[config.mk]
export PLATFORM = asap7
export DESIGN_NAME = mips_chk_timeout
export DESIGN_NICKNAME = d
export VERILOG_FILES = /design/src/rtl/mips_chk_pkg.sv /design/src/rtl/mips_chk_timeout.sv
export SDC_FILE = /design/constraint.sdc
export NUM_CORES = 1
export LEC_CHECK = 0
export ABC_CLOCK_PERIOD_IN_PS = 260
export BUFFER_PORTS_ARGS = -buffer_cell BUFx3_ASAP7_75t_R
export CORE_ASPECT_RATIO = 0.9
export CORE_UTILIZATION = 25
export CORNER = BC
export CTS_CLUSTER_DIAMETER = 5
export CTS_CLUSTER_SIZE = 24
export DETAILED_ROUTE_END_ITERATION = 16
export PLACE_DENSITY = 0.43
export SYNTH_ARGS = -nofsm -noshare
export SYNTH_HDL_FRONTEND = slang
export SYNTH_SLANG_ARGS = --single-unit
[constraint.sdc]
# times in ps, capacitances in fF
create_clock -name clk -period 260 [get_ports clk]
set_input_delay 26 -clock clk [delete_from_list [all_inputs] [get_ports clk]]
set_output_delay 26 -clock clk [all_outputs]
set_load 2 [all_outputs]
[src/rtl/mips_chk_pkg.sv]
// Shared types and constants for the MIPS run monitor / result scoreboard.
package mips_chk_pkg;

    typedef enum logic [1:0] {
        IDLE  = 2'd0,
        RUN   = 2'd1,
        CHECK = 2'd2,
        DONE  = 2'd3
    } state_t;

    localparam int CAUSE_NOP = 0;
    localparam int CAUSE_CC  = 1;

    localparam int DEF_NOP_TIMEOUT = 20;
    localparam int DEF_CC_TIMEOUT  = 10000;

    // A single group still needs a one-bit index port.
    function automatic int idxWidth(input int n);
        return (n > 1) ? $clog2(n) : 1;
    endfunction

endpackage

[src/rtl/mips_chk_timeout.sv]
// RUN-phase cycle counter and NOP-streak counter; flags report whether the
// value being written this edge reaches a timeout.
module mips_chk_timeout
    import mips_chk_pkg::*;
#(
    parameter int WORD_WIDTH  = 32,
    parameter int CC_WIDTH    = 16,
    parameter int NOP_TIMEOUT = DEF_NOP_TIMEOUT,
    parameter int CC_TIMEOUT  = DEF_CC_TIMEOUT
) (
    input  logic                  clk,
    input  logic                  nrst,
    input  logic                  i_start,
    input  logic                  i_count,
    input  logic [WORD_WIDTH-1:0] i_inst,
    output logic [CC_WIDTH-1:0]   o_cycles,
    output logic                  o_nopHit,
    output logic                  o_ccHit
);

    localparam int NOP_W = (NOP_TIMEOUT > 0) ? $clog2(NOP_TIMEOUT + 1) : 1;

    logic [CC_WIDTH-1:0] r_cycles;
    logic [CC_WIDTH-1:0] w_cyclesNext;
    logic [NOP_W-1:0]    r_nopCnt;
    logic [NOP_W-1:0]    w_nopNext;
    logic                w_isNop;

    // The start edge is itself the first counted cycle.
    always_comb begin
        w_isNop = (i_inst == '0);
        if (i_start) begin
            w_cyclesNext = CC_WIDTH'(1);
            w_nopNext    = w_isNop ? NOP_W'(1) : '0;
        end else begin
            w_cyclesNext = (&r_cycles) ? r_cycles : r_cycles + CC_WIDTH'(1);
            if (!w_isNop) begin
                w_nopNext = '0;
            end else begin
                w_nopNext = (&r_nopCnt) ? r_nopCnt : r_nopCnt + NOP_W'(1);
            end
        end
    end

    always_ff @(posedge clk or negedge nrst) begin
        if (!nrst) begin
            r_cycles <= '0;
            r_nopCnt <= '0;
        end else if (i_start || i_count) begin
            r_cycles <= w_cyclesNext;
            r_nopCnt <= w_nopNext;
        end
    end

    assign o_cycles = r_cycles;
    assign o_nopHit = (w_nopNext == NOP_W'(NOP_TIMEOUT));
    assign o_ccHit  = (64'(w_cyclesNext) >= 64'(CC_TIMEOUT));

endmodule

==> results.md, run 1 <==
- CTS built an H-tree with a depth of 1.
- The combinational family with the most area after synthesis is simple AND/OR/NAND/NOR gates.
- The final net count is 302.
- The power density relative to cell area is 6345 nW/um^2.
- Entering global routing, the biggest net connects 22 pins.
- The maximum fanout count along the critical path is 3.
- The die width is 11.93 um.
- The final number of hold-violating endpoints is 0.
- The number of global-route vias before repair is 1974.
- The synthesized netlist contains 32 unique library cells.
- The slack of the worst reg-to-reg path is 25 ps.
- The synthesized netlist devotes 25.90% of its cell area to compound gates.
- The count of boundary I/O pins is 54.
- Global routing finished with a remaining overflow of 0.
- TritonCTS built the clock tree.
- Setup repair after global routing could not meet its margin everywhere.
- The total iterations of the first detailed-routing run is 2.
- In the routed layout, each cell is associated on average with a via count of 6.337.
- The number of slew-limit violations in the final report was 0.
- The arrival time of the worst setup path is 256 ps.
- The iteration-0 DRC count of the detailed router is 31.
- The leakage component of the power is 17.89 nW.
- The clock passes through at most 2 buffers.
- The highest achievable clock rate is 3.541 GHz.
- The final antenna-violating net count is 0.
- The wire length of the first global-routing pass is 929 um.
- The top cell types in the final layout, fill and taps aside, are BUFx3_ASAP7_75t_R (80), INVx1_ASAP7_75t_R (28), DFFASRHQNx1_ASAP7_75t_R (21), TIEHIx1_ASAP7_75t_R (21), OR3x1_ASAP7_75t_R (12).
- The max-cap violation count is 0.
- The number of buffers created by CTS is 3.
- The minimum period implied by the final worst setup slack is 282.4 ps.
- The internal power of the cells totals 129.7 uW.
- The number of standard cells after synthesis is 169.
- The capture instance of the worst register-to-register path is o_cycles[14].
- The startpoint of the worst hold path is i_start.
- The total number of placement rows is 32.
- The run finished, with violations left.
- Summing the areas of all fa, ha and maj instances in the mapped netlist gives 0% of the synthesized area.
- The floorplan step defined a die boundary enclosing 130.4 sq um.
- The final routed DRC violation total is 0.
- The netlist area before placement is 22.18 sq um.
- The area of the core is 85.38 sq um.
- The wire length on M3 is 273 um.
- The final cycle utilization of the critical path is 108.6%.
- The largest stage delay on the critical path is 50 ps.
- STA classifies the critical path startpoint as a flop.
- Of the total synthesized cell area, the portion taken by AND, OR, NAND and NOR gates is 26.17%.
- For this run, the total global-route usage over all layers was measured as 5.622%.
- The final route contains 2085 vias.
- The routed design uses 40 um of M4 wire.
- Across the routed clock network, the largest skew measured is 3.575 ps.
- Together, buffers and inverters on the worst path number 2.
- The clock transition at the registers of the reported paths is 28 ps.
- The launch instance of the worst register-to-register path is o_cycles[0].
- Clock tree synthesis found a total of 21 sinks.
- The worst relative slew slack is 70.93%.
- In this run switching power makes up 35.25% of total power.
- The clock network power share is 29.8%.
- The area added between synthesis and finish is 42.41%.
- The final wirelength is 593 um.
- The fraction of final layout cells sized beyond drive strength 1 is 44.15%.
- The most common cell after layout, fill and taps aside is BUFx3_ASAP7_75t_R.
- The final setup violation count is 1.
- VDD sags by at most 2.048 mV.
- For this run, the number of Yosys warnings is 1.
- For the worst setup path, the data required time is 234 ps.
- The half-perimeter wire length after detailed placement is 453.7 um.
- The proportion of power drawn by flip-flops and latches is 38.9%.
- The clock reaches the later pin of the worst-skew pair after 36 ps.
- The total placed instance area is 30.21 sq um.
- The diode insertion count for antenna repair is 0.
- The critical path goes through BUFx3 > OR4x1 > OR5x1 > OA211x2 > OA211x2 > AO222x2 > BUFx3.
- The cell family with the largest share of critical-path delay is compound AO/OA/AOI/OAI gates.
- The path depth of the worst reg2reg path is 7.
- The average instance in the mapped netlist occupies 0.1312 sq um.
- The worst setup path is of the flop to output port kind.
- The checks that failed: setup timing.
- After detailed routing, the wire length on M2 is 229 um.
- For this design, the slowest cell found on the critical path is DFFASRHQNx1_ASAP7_75t_R.
- Of the total synthesized cell area, the portion taken by XOR and XNOR cells is 2.170%.
- The finished cells cover 31.58 sq um.
- The critical path capture point type is an output port.
- The share of the Yosys chip area taken by registers is 35.90%.
- In the post-route analysis, the smallest setup slack over all paths is -22.41 ps.
- The post-synthesis register bit count is 21.
- The tightest hold margin is 6.947 ps.
- For the pin with the worst max-slew slack, the measured transition is 93.02 ps.
- The endpoint with the worst hold slack is r_nopCnt[2].
- The min-delay analysis places its worst path in the category input port to flop.
- The combinational share of power is 31.3%.
- The die outline height is 10.93 um.
- The last weighted congestion value of the routability-driven placer is 0.5336.
- The number of buffer cells added on primary ports is 53.
- The depth of the worst hold-timing path is 2.
- Dividing the detail-routed wire length by the instance count gives 1.802 um.
- The net switching component of the power is 70.63 uW.
- The cell at the root of the clock tree is BUFx2_ASAP7_75t_R.
- The effective utilization at floorplan is 25.97%.
==> Yosys cell counts <==
cell type	count	area share [%]
OAI21x1_ASAP7_75t_R	8	4.2
AOI21x1_ASAP7_75t_R	2	1.1
OA21x2_ASAP7_75t_R	6	2.8
AO32x1_ASAP7_75t_R	1	0.53
AND3x1_ASAP7_75t_R	5	2.0
AOI221x1_ASAP7_75t_R	1	0.92
DFFASRHQNx1_ASAP7_75t_R	21	36
AND5x1_ASAP7_75t_R	1	0.53
XNOR2x2_ASAP7_75t_R	3	2.2
AO222x2_ASAP7_75t_R	1	0.79
NOR2x1_ASAP7_75t_R	8	3.2
NOR3x2_ASAP7_75t_R	1	1.3
OAI22x1_ASAP7_75t_R	2	1.3
BUFx3_ASAP7_75t_R	3	1.2
OA31x2_ASAP7_75t_R	1	0.99
OR2x2_ASAP7_75t_R	2	0.79
AOI211x1_ASAP7_75t_R	3	2.4
OR3x2_ASAP7_75t_R	2	0.92
OR3x1_ASAP7_75t_R	12	4.7
INVx1_ASAP7_75t_R	28	5.5
BUFx2_ASAP7_75t_R	7	2.3
BUFx6f_ASAP7_75t_R	1	0.66
OR5x1_ASAP7_75t_R	7	3.7
AO21x1_ASAP7_75t_R	6	2.4
TIEHIx1_ASAP7_75t_R	1	0.20
NAND2x1_ASAP7_75t_R	6	2.4
OA211x2_ASAP7_75t_R	9	4.7
AO221x1_ASAP7_75t_R	5	3.3
OR2x4_ASAP7_75t_R	1	0.53
AO22x1_ASAP7_75t_R	1	0.59
AND2x2_ASAP7_75t_R	4	1.6
OR4x1_ASAP7_75t_R	10	4.6
==> routing by layer <==
metal  global-route usage [%]  vias to the layer above  part of all wire [%]
M7                          0                        -                     0
M6                          0                        0                     0
M5                      2.999                        0                   8.4
M4                      1.730                       51                   6.7
M3                      10.43                      115                    46
M2                      12.50                     1140                    39
M1                          -                      779                     -
==> timing repair <==
action	4_1_cts	5_1_grt
setup buffers	6	4
endpoints found under the setup margin	1	1
hold endpoints to repair	21	2
hold buffers	1	1
resized for setup	2	0
pin swaps	2	3
==> registers in the layout, indices dropped and copies added, names as in the netlist <==
register / flops
o_cycles: 16
r_nopCnt: 5
==> power groups by stage <==
stage	logic [mW]	clock network [mW]	registers (mW)
final	0.0627	0.0597	0.0780
after detailed placement	0.0589	0	0.0808
after global placement	0.0590	0	0.0808
after global routing	0.0656	0.0646	0.0781
after CTS	0.0618	0.0617	0.0781
after floorplan	0.0283	0	0.0823
==> cells by family (layout without fill, tap and decap cells) <==
logic type             Yosys count  in the layout
AO/OA/AOI/OAI                   46             46
XOR/XNOR                         3              3
buffers and inverters           39            115
flip-flops                      21             21
other                            1             21
AND/OR/NAND/NOR                 59             59
==> through the flow <==
| stage | total power [mW] | cells | setup WS, ps | util (%) | setup TNS [ps] |
|---|---|---|---|---|---|
| after floorplan | 0.1106 | 189 | 31.33 | - | 0 |
| after detailed placement | 0.1398 | 313 | 16.00 | 35.38 | 0 |
| after global routing | 0.2083 | 329 | -28.71 | 36.99 | -28.71 |
| after global placement | 0.1398 | 313 | 16.23 | 35.38 | 0 |
| final | 0.2004 | 329 | -22.41 | 36.99 | -22.41 |
| after CTS | 0.2017 | 324 | -19.13 | 36.49 | -19.13 |
==> area by class of cell <==
class / count / area (sq um)
clock buffer: 4 / 0.2916
fill: 446 / 53.80
inverter: 28 / 1.225
multi-input combinational: 108 / 12.03
sequential: 21 / 7.961
tap: 64 / 1.866
tie: 21 / 0.9185
timing repair buffer: 83 / 7.290
==> worst max-delay path by stage <==
| stage | from | endpoint | slack (ps) | cells after the start |
|---|---|---|---|---|
| finish | o_cycles[1] | o_ccHit | -22 | 7 |
| global route | o_cycles[2] | o_ccHit | -29 | 7 |
| CTS | o_cycles[3] | o_ccHit | -19 | 7 |
| detailed placement | o_cycles[0] | o_ccHit | 16 | 7 |
| global placement | o_cycles[0] | o_ccHit | 16 | 7 |
| floorplan | o_cycles[4] | o_ccHit | 31 | 6 |
No activity file was read; power rests on OpenSTA's default activity.
==> inputs of run 2 (changes only) <==
--- a/config.mk
+++ b/config.mk
@@ -7,9 +7,11 @@
 export LEC_CHECK = 0
 export ABC_CLOCK_PERIOD_IN_PS = 260
 export BUFFER_PORTS_ARGS = -buffer_cell BUFx3_ASAP7_75t_R
+export CAP_MARGIN = 20
 export CORE_ASPECT_RATIO = 0.9
 export CORE_UTILIZATION = 25
 export CORNER = BC
+export CTS_BUF_LIST = BUFx16f_ASAP7_75t_R
 export CTS_CLUSTER_DIAMETER = 5
 export CTS_CLUSTER_SIZE = 24
 export DETAILED_ROUTE_END_ITERATION = 16
==> run 2 against run 1 <==
  * The flow finishes with violations (hold timing, setup timing)
  * Clock-buffer cell count decreased by 1
  * Total power increased by 48%
  * Die area unchanged
  * Flip-flop and latch count unchanged
  * Global-route usage about the same
  * Clock skew decreased by 2.2 ps
  * Critical path type unchanged
  * Largest cell class unchanged
==> results.md, run 2 (synthesized netlist as in run 1, its figures left out) <==
- The run finished, with violations left.
- The final reports fail on hold timing, setup timing.
- The final instance count without filler cells is 327 (-0.61%).
- The filler cell count came to 436 (-2.2%).
- The proportion of power drawn by flip-flops and latches is 26.7% (-12 points).
- The final number of hold-violating endpoints is 2 (+2).
- The H-tree depth is 1 (unchanged).
- The min-delay analysis places its worst path in the category input port to asynchronous set/reset pin.
- The half-perimeter wire length after detailed placement came to 453.7 um (unchanged).
- The fraction of final layout cells sized beyond drive strength 1 was 43.35% (-0.80 points).
- The leftover overflow at the end of global routing is 0 (unchanged).
- The die width is 11.93 um (unchanged).
- The max-cap violation count is 0 (unchanged).
- The count of boundary I/O pins was 54 (unchanged).
- The iteration-0 DRC count of the detailed router came to 23 (-26%).
- The effective utilization at floorplan is 25.97% (unchanged).
- The switching portion of total power is 27.05% (-8.2 points).
- The highest-delay cell along the critical path is DFFASRHQNx1_ASAP7_75t_R.
- The maximum fanout count along the critical path is 3 (unchanged).
- The final routed DRC violation total is 0 (unchanged).
- The final net count came to 300 (-0.66%).
- The clock transition at the registers of the reported paths is 8 ps (-20 ps).
- The clock network power share came to 52.3% (+23 points).
- The total iterations of the first detailed-routing run is 2 (unchanged).
- The area added between synthesis and finish is 44.97%.
- The total design power is 296.1 uW (+48%).
- The via count was 2073 (-0.58%).
- The detailed-route vias per instance came to 6.339 (about the same).
- The peak supply drop is 4.153 mV (+100%).
- The transition time at the pin with the least slew margin came to 92.57 ps (-0.4533 ps).
- The end-of-flow core utilization was 37.65% (+0.67 points).
- The post-placement cell count is 313 (unchanged).
- The nature of the critical path startpoint is a flop.
- The leakage component of the power came to 18.63 nW (+4.1%).
- The number of buffer cells added on primary ports was 53 (unchanged).
- The total routing resource utilization after global routing is 5.638% (+0.016 points).
- CTS placed an instance of BUFx16f_ASAP7_75t_R at the clock tree root.
- The library cell used most frequently in the layout, excluding fill and tap cells, is BUFx3_ASAP7_75t_R.
- The flip-flop count of the largest register, all copies and words added is 16 (unchanged).
- The clock sink total is 21 (unchanged).
- The kind of cell with the highest combined delay along the critical path is compound AO/OA/AOI/OAI gates.
- The power density relative to cell area is 9209 nW/um^2 (+45%).
- The number of slew-limit violations in the final report came to 0 (unchanged).
- The tightest hold margin is -0.2540 ps (-7.201 ps).
- The minimum setup slack in the final design is -10.61 ps (+11.80 ps).
- Setup repair after global routing could not meet its margin everywhere.
- The die outline height is 10.93 um (unchanged).
- The area of the core is 85.38 sq um (unchanged).
- The average wire per cell in the routed design was 1.810 um (+0.44%).
- The critical path goes through BUFx3 > OR4x1 > OR5x1 > OA211x2 > OA211x2 > AO222x2 > BUFx3.
- The number of global-route vias before repair came to 1973 (-0.051%).
- The final cycle utilization of the critical path came to 104.1% (-4.5 points).
- The net switching component of the power is 80.09 uW (+13%).
- In the layout the commonest cells are BUFx3_ASAP7_75t_R (80), INVx1_ASAP7_75t_R (29), DFFASRHQNx1_ASAP7_75t_R (21), TIEHIx1_ASAP7_75t_R (21), OR3x1_ASAP7_75t_R (12).
- The minimum period implied by the final worst setup slack came to 270.6 ps (-11.80 ps).
- The total number of placement rows is 32 (unchanged).
- The cell internal power dissipation is 215.9 uW (+66%).
- The wire length of the first global-routing pass came to 929 um (unchanged).
- The largest stage delay on the critical path is 45 ps (-5 ps).
- The highest achievable clock rate came to 3.695 GHz (+4.4%).
- The worst path required time came to 234 ps (about the same).
- The final wirelength is 592 um (-0.17%).
- The diode insertion count for antenna repair is 0 (unchanged).
- The clock insertion delay at the later pin of the skew report was 29 ps (-7 ps).
- The sum of buffers and inverters on the critical path is 2 (unchanged).
- The combinational share of power is 21.0% (-10 points).
- The number of buffers created by CTS was 3 (unchanged).
- The worst relative slew slack is 71.07% (+0.14 points).
- The last weighted congestion value of the routability-driven placer was 0.5336 (unchanged).
- TritonCTS built the clock tree.
- The final antenna-violating net count was 0 (unchanged).
- The arrival time of the worst setup path is 245 ps (-12 ps).
- The worst setup path is captured at an output port.
- The maximum number of pins on one net before global-route repair was 22 (unchanged).
- The final clock skew is 1.336 ps (-2.239 ps).
- The final setup violation count is 1 (unchanged).
- The buffer levels on the longest clock path is 2 (unchanged).
- The area of the die is 130.4 sq um (unchanged).
- The start-to-end type of the worst setup path is flop to output port.
run 2: cell count changes in the layout (fill, tap and decap cells not counted), sizes merged:
cell,change
INV,+1
BUF,-3
run 2: repair_timing:
| item | CTS | global route |
|---|---|---|
| pin swaps | 2 | 3 |
| hold buffers | 0 | 0 |
| gates resized for setup | 2 | 0 |
| endpoints found under the setup margin | 1 | 1 |
| setup buffers | 6 | 4 |
run 2: path summary, 6_finish.rpt:
check,start,endpoint,slack (ps),cells after the start
max,o_cycles[1],o_ccHit,-11,7
min,nrst,o_cycles[6],-0.3,1
max in group asynchronous,nrst,r_nopCnt[1],245,1
min reg2reg,r_nopCnt[2],r_nopCnt[2],45,1
max reg2reg,o_cycles[0],o_cycles[14],29,7
min in group clk,i_start,r_nopCnt[2],19,2
run 2: power groups by stage:
stage / sequential [mW] / combinational [mW] / clock [mW]
2_1_floorplan: 0.0823 / 0.0283 / 0
3_3_place_gp: 0.0808 / 0.0590 / 0
3_5_place_dp: 0.0808 / 0.0589 / 0
4_1_cts: 0.0793 / 0.0615 / 0.157
5_1_grt: 0.0792 / 0.0649 / 0.161
6_report: 0.0791 / 0.0620 / 0.155
run 2: layout make-up:
class	instances	area (sq um)	share of cell area, %
Clock inverter	1	0.04374	0.1361
Tap cell	64	1.866	5.805
Tie cell	21	0.9185	2.857
Timing Repair Buffer	81	7.144	22.22
Inverter	28	1.225	3.810
Clock buffer	3	0.9623	2.993
Sequential cell	21	7.961	24.76
Multi-Input combinational cell	108	12.03	37.41
run 2: per-stage QoR:
| step | setup WS [ps] | cell area, sq um | setup TNS [ps] | hold slack (ps) |
|---|---|---|---|---|
| detailed placement | 16.00 | 30.21 | 0 | 31.49 |
| global route | -15.30 | 32.15 | -15.30 | 0.6768 |
| finish | -10.61 | 32.15 | -10.61 | -0.2540 |
| CTS | -6.618 | 31.80 | -6.618 | 1.319 |
| floorplan | 31.33 | 23.05 | 0 | 9.097 |
| global placement | 16.23 | 30.21 | 0 | 31.00 |
run 2: routing by layer:
layer	track usage (%)	up-vias	wire, um
M1	-	775	-
M2	12.50	1132	228
M3	10.43	115	274
M4	1.824	51	38
M5	2.999	0	50
M6	0	0	0
M7	0	-	0
==> inputs of run 3 (changes only) <==
--- a/config.mk
+++ b/config.mk
@@ -8,14 +8,16 @@
 export ABC_CLOCK_PERIOD_IN_PS = 260
 export BUFFER_PORTS_ARGS = -buffer_cell BUFx3_ASAP7_75t_R
 export CAP_MARGIN = 20
+export CELL_PAD_IN_SITES_DETAIL_PLACEMENT = 0
+export CELL_PAD_IN_SITES_GLOBAL_PLACEMENT = 1
 export CORE_ASPECT_RATIO = 0.9
-export CORE_UTILIZATION = 25
+export CORE_UTILIZATION = 40
 export CORNER = BC
 export CTS_BUF_LIST = BUFx16f_ASAP7_75t_R
 export CTS_CLUSTER_DIAMETER = 5
 export CTS_CLUSTER_SIZE = 24
 export DETAILED_ROUTE_END_ITERATION = 16
-export PLACE_DENSITY = 0.43
+export PLACE_DENSITY = 0.78
 export SYNTH_ARGS = -nofsm -noshare
 export SYNTH_HDL_FRONTEND = slang
 export SYNTH_SLANG_ARGS = --single-unit
==> run 3 against run 2 <==
  * The run ends with setup timing unresolved
  * Final area decreased by 2.2%
  * Largest power group unchanged
  * Total power shrank 0.87%
  * Combinational power down 2%
  * Clock power barely moved
  * Sequential share of layout area rose by 0.56 points
  * Critical endpoint unchanged
  * Wire length fell by 6.8%
  * Maximum frequency grew 0.13%
  * Flip-flop and latch count is the same
  * Non-clock buffer count decreased by 3
  * Clock skew increased by 1.2 ps
  * Worst setup slack improved by 0.36 ps
==> results.md, run 3 (synthesized netlist as in run 1, its figures left out) <==
- STA classifies the critical path startpoint as a flop.
- The highest achievable clock rate came to 3.700 GHz (+0.13%).
- The via count is 2029 (-2.1%).
- The minimum period implied by the final worst setup slack is 270.3 ps (-0.3620 ps).
- The checks that failed: setup timing.
- The end-of-flow core utilization is 59.89% (+22 points).
- The detailed-route vias per instance is 6.545 (+3.2%).
- The wire length of the first global-routing pass was 870 um (-6.4%).
- The count of hold buffers inserted by post-cts repair was 0 (unchanged).
- The multi-input logic area is 12.04 sq um (+0.12%).
- The worst-case setup slack after placement was 9.402 ps (-6.602 ps).
- The proportion of power drawn by flip-flops and latches is 27.0% (+0.3 points).
- The final clock skew is 2.536 ps (+1.200 ps).
- The capture instance of the worst register-to-register path is o_cycles[14].
- The worst path required time is 234 ps (about the same).
- The final routed DRC violation total came to 0 (unchanged).
- The area of the die was 89.25 sq um (-32%).
- The area of the core is 52.49 sq um (-39%).
- The path depth of the worst reg2reg path is 5 (-2).
- The number of buffer cells added on primary ports is 53 (unchanged).
- The clock sink total is 21 (unchanged).
- The final antenna-violating net count is 0 (unchanged).
- The number of slew-limit violations in the final report is 0 (unchanged).
- The max-cap violation count was 0 (unchanged).
- The leftover overflow at the end of global routing is 0 (unchanged).
- The cell internal power dissipation is 215.2 uW (-0.37%).
- The power density relative to cell area is 9336 nW/um^2 (+1.4%).
- The final wirelength came to 552 um (-6.8%).
- The cell at the root of the clock tree is BUFx16f_ASAP7_75t_R.
- The flow ran to the end, but the final reports show violations.
- The average wire per cell in the routed design is 1.781 um (-1.6%).
- The net switching component of the power is 78.32 uW (-2.2%).
- The area added between synthesis and finish is 41.75%.
- The total number of placement rows is 25 (-22%).
- The launch instance of the worst register-to-register path is o_cycles[10].
- The maximum fanout count along the critical path was 6 (+3).
- The type of the most critical hold path is input port to asynchronous set/reset pin.
- The final net count came to 297 (-1.0%).
- The die width is 9.848 um (-17%).
- The effective utilization at floorplan is 42.25% (+16 points).
- The library cell used most frequently in the layout, excluding fill and tap cells, is BUFx3_ASAP7_75t_R.
- The total routing resource utilization after global routing is 7.558% (+1.9 points).
- The final number of hold-violating endpoints is 0 (-2).
- The flip-flop count of the largest register, all copies and words added is 16 (unchanged).
- The total iterations of the first detailed-routing run was 2 (unchanged).
- The maximum number of pins on one net before global-route repair came to 22 (unchanged).
- The switching portion of total power was 26.69% (-0.37 points).
- The iteration-0 DRC count of the detailed router is 49 (+110%).
- The filler cell count is 289 (-34%).
- The start-to-end type of the worst setup path is flop to output port.
- The last weighted congestion value of the routability-driven placer is 0.5735 (+7.5%).
- TritonCTS built the clock tree.
- The fraction of final layout cells sized beyond drive strength 1 is 43.08% (-0.27 points).
- The clock insertion delay at the later pin of the skew report is 29 ps (about the same).
- The clock network power share is 52.3% (about the same).
- The transition time at the pin with the least slew margin is 96.71 ps (+4.137 ps).
- The worst relative slew slack is 69.78% (-1.3 points).
- The half-perimeter wire length after detailed placement is 425.1 um (-6.3%).
- The slack of the worst reg-to-reg path was 50 ps (+22 ps).
- The clock transition at the registers of the reported paths is 10 ps (+2 ps).
- The number of global-route vias before repair is 1988 (+0.76%).
- The minimum setup slack in the final design is -10.25 ps (+0.3620 ps).
- In the layout the commonest cells are BUFx3_ASAP7_75t_R (78), INVx1_ASAP7_75t_R (29), DFFASRHQNx1_ASAP7_75t_R (21), TIEHIx1_ASAP7_75t_R (21), OR3x1_ASAP7_75t_R (11).
- The final sum of negative setup slack is -10.25 ps (+0.3620 ps).
- The peak supply drop is 5.256 mV (+27%).
- The combinational share of power is 20.7% (-0.3 points).
- The final cycle utilization of the critical path is 103.9% (-0.14 points).
- The die outline height is 9.063 um (-17%).
- The final setup violation count came to 1 (unchanged).
- The diode insertion count for antenna repair is 0 (unchanged).
- The count of boundary I/O pins came to 54 (unchanged).
- The tightest hold margin was 0.3580 ps (+0.6120 ps).
- The critical path capture point type is an output port.
- The number of buffers created by CTS is 3 (unchanged).
- The leakage component of the power came to 18.15 nW (-2.6%).
- Setup repair after global routing could not meet its margin everywhere.
- The H-tree depth is 1 (unchanged).
- The arrival time of the worst setup path is 244 ps (about the same).
- The area taken by flip-flops and latches came to 7.961 sq um (unchanged).
- The buffer levels on the longest clock path was 2 (unchanged).
==> run 3: cell types whose count changed in the layout (fill, tap and decap cells not counted) <==
cell | before | now
BUFx6f_ASAP7_75t_R | 1 | 0
OR3x1_ASAP7_75t_R | 12 | 11
BUFx3_ASAP7_75t_R | 80 | 78
OR3x2_ASAP7_75t_R | 2 | 3
==> run 3: final cells by class <==
type	count	area share [%]
multi-input combinational	108	38.31
sequential	21	25.32
timing repair buffer	78	21.71
tap	50	4.638
inverter	28	3.896
clock buffer	3	3.061
tie	21	2.922
clock inverter	1	0.1391
==> run 3: metrics by stage <==
| stage | cell area, sq um | std cells | power [mW] |
|---|---|---|---|
| floorplan | 23.05 | 189 | 0.1106 |
| global placement | 29.71 | 298 | 0.1391 |
| detailed placement | 29.71 | 298 | 0.1394 |
| CTS | 31.26 | 308 | 0.2948 |
| global route | 31.43 | 310 | 0.3004 |
| finish | 31.43 | 310 | 0.2935 |
==> run 3: how the worst max path moves through the flow <==
stage          endpoint  cells past startpoint        start
2_1_floorplan   o_ccHit                      6  o_cycles[4]
3_3_place_gp    o_ccHit                      7  o_cycles[3]
4_1_cts         o_ccHit                      8  o_cycles[3]
5_1_grt         o_ccHit                      7  o_cycles[2]
6_report        o_ccHit                      8  o_cycles[2]
3_5_place_dp    o_ccHit                      7  o_cycles[3]
==> run 3: worst max-delay path: stages, from the launching register on <==
cell and delay [ps]:
DFFASRHQNx1_ASAP7_75t_R 44, OR5x1_ASAP7_75t_R 31, BUFx3_ASAP7_75t_R 21, BUFx3_ASAP7_75t_R 13
OA31x2_ASAP7_75t_R 21, AOI211x1_ASAP7_75t_R 9, OA211x2_ASAP7_75t_R 31, AO222x2_ASAP7_75t_R 29
BUFx3_ASAP7_75t_R 14
==> run 3: power by group through the flow <==
stage | Combinational, mW | Clock [mW] | Sequential, mW
floorplan | 0.0283 | 0 | 0.0823
global placement | 0.0582 | 0 | 0.0809
detailed placement | 0.0583 | 0 | 0.0810
CTS | 0.0606 | 0.155 | 0.0794
global route | 0.0632 | 0.158 | 0.0794
finish | 0.0607 | 0.153 | 0.0793
==> run 3: what timing repair did <==
| action | CTS | global route |
|---|---|---|
| endpoints found under the setup margin | 1 | 1 |
| resized for setup | 1 | 0 |
| setup buffers | 6 | 2 |
| pin swaps | 1 | 5 |
| gates cloned | 0 | 0 |
==> run 3: per-layer routing <==
metal | track usage (%) | share of wire, % | vias to the layer above | wire length (um)
M7 | 0 | 0 | - | 0
M6 | 0 | 0 | 0 | 0
M5 | 3.175 | 8.9 | 0 | 49
M4 | 2.166 | 8.0 | 46 | 44
M3 | 15.34 | 47 | 133 | 258
M2 | 16.03 | 36 | 1081 | 200
M1 | - | - | 769 | -
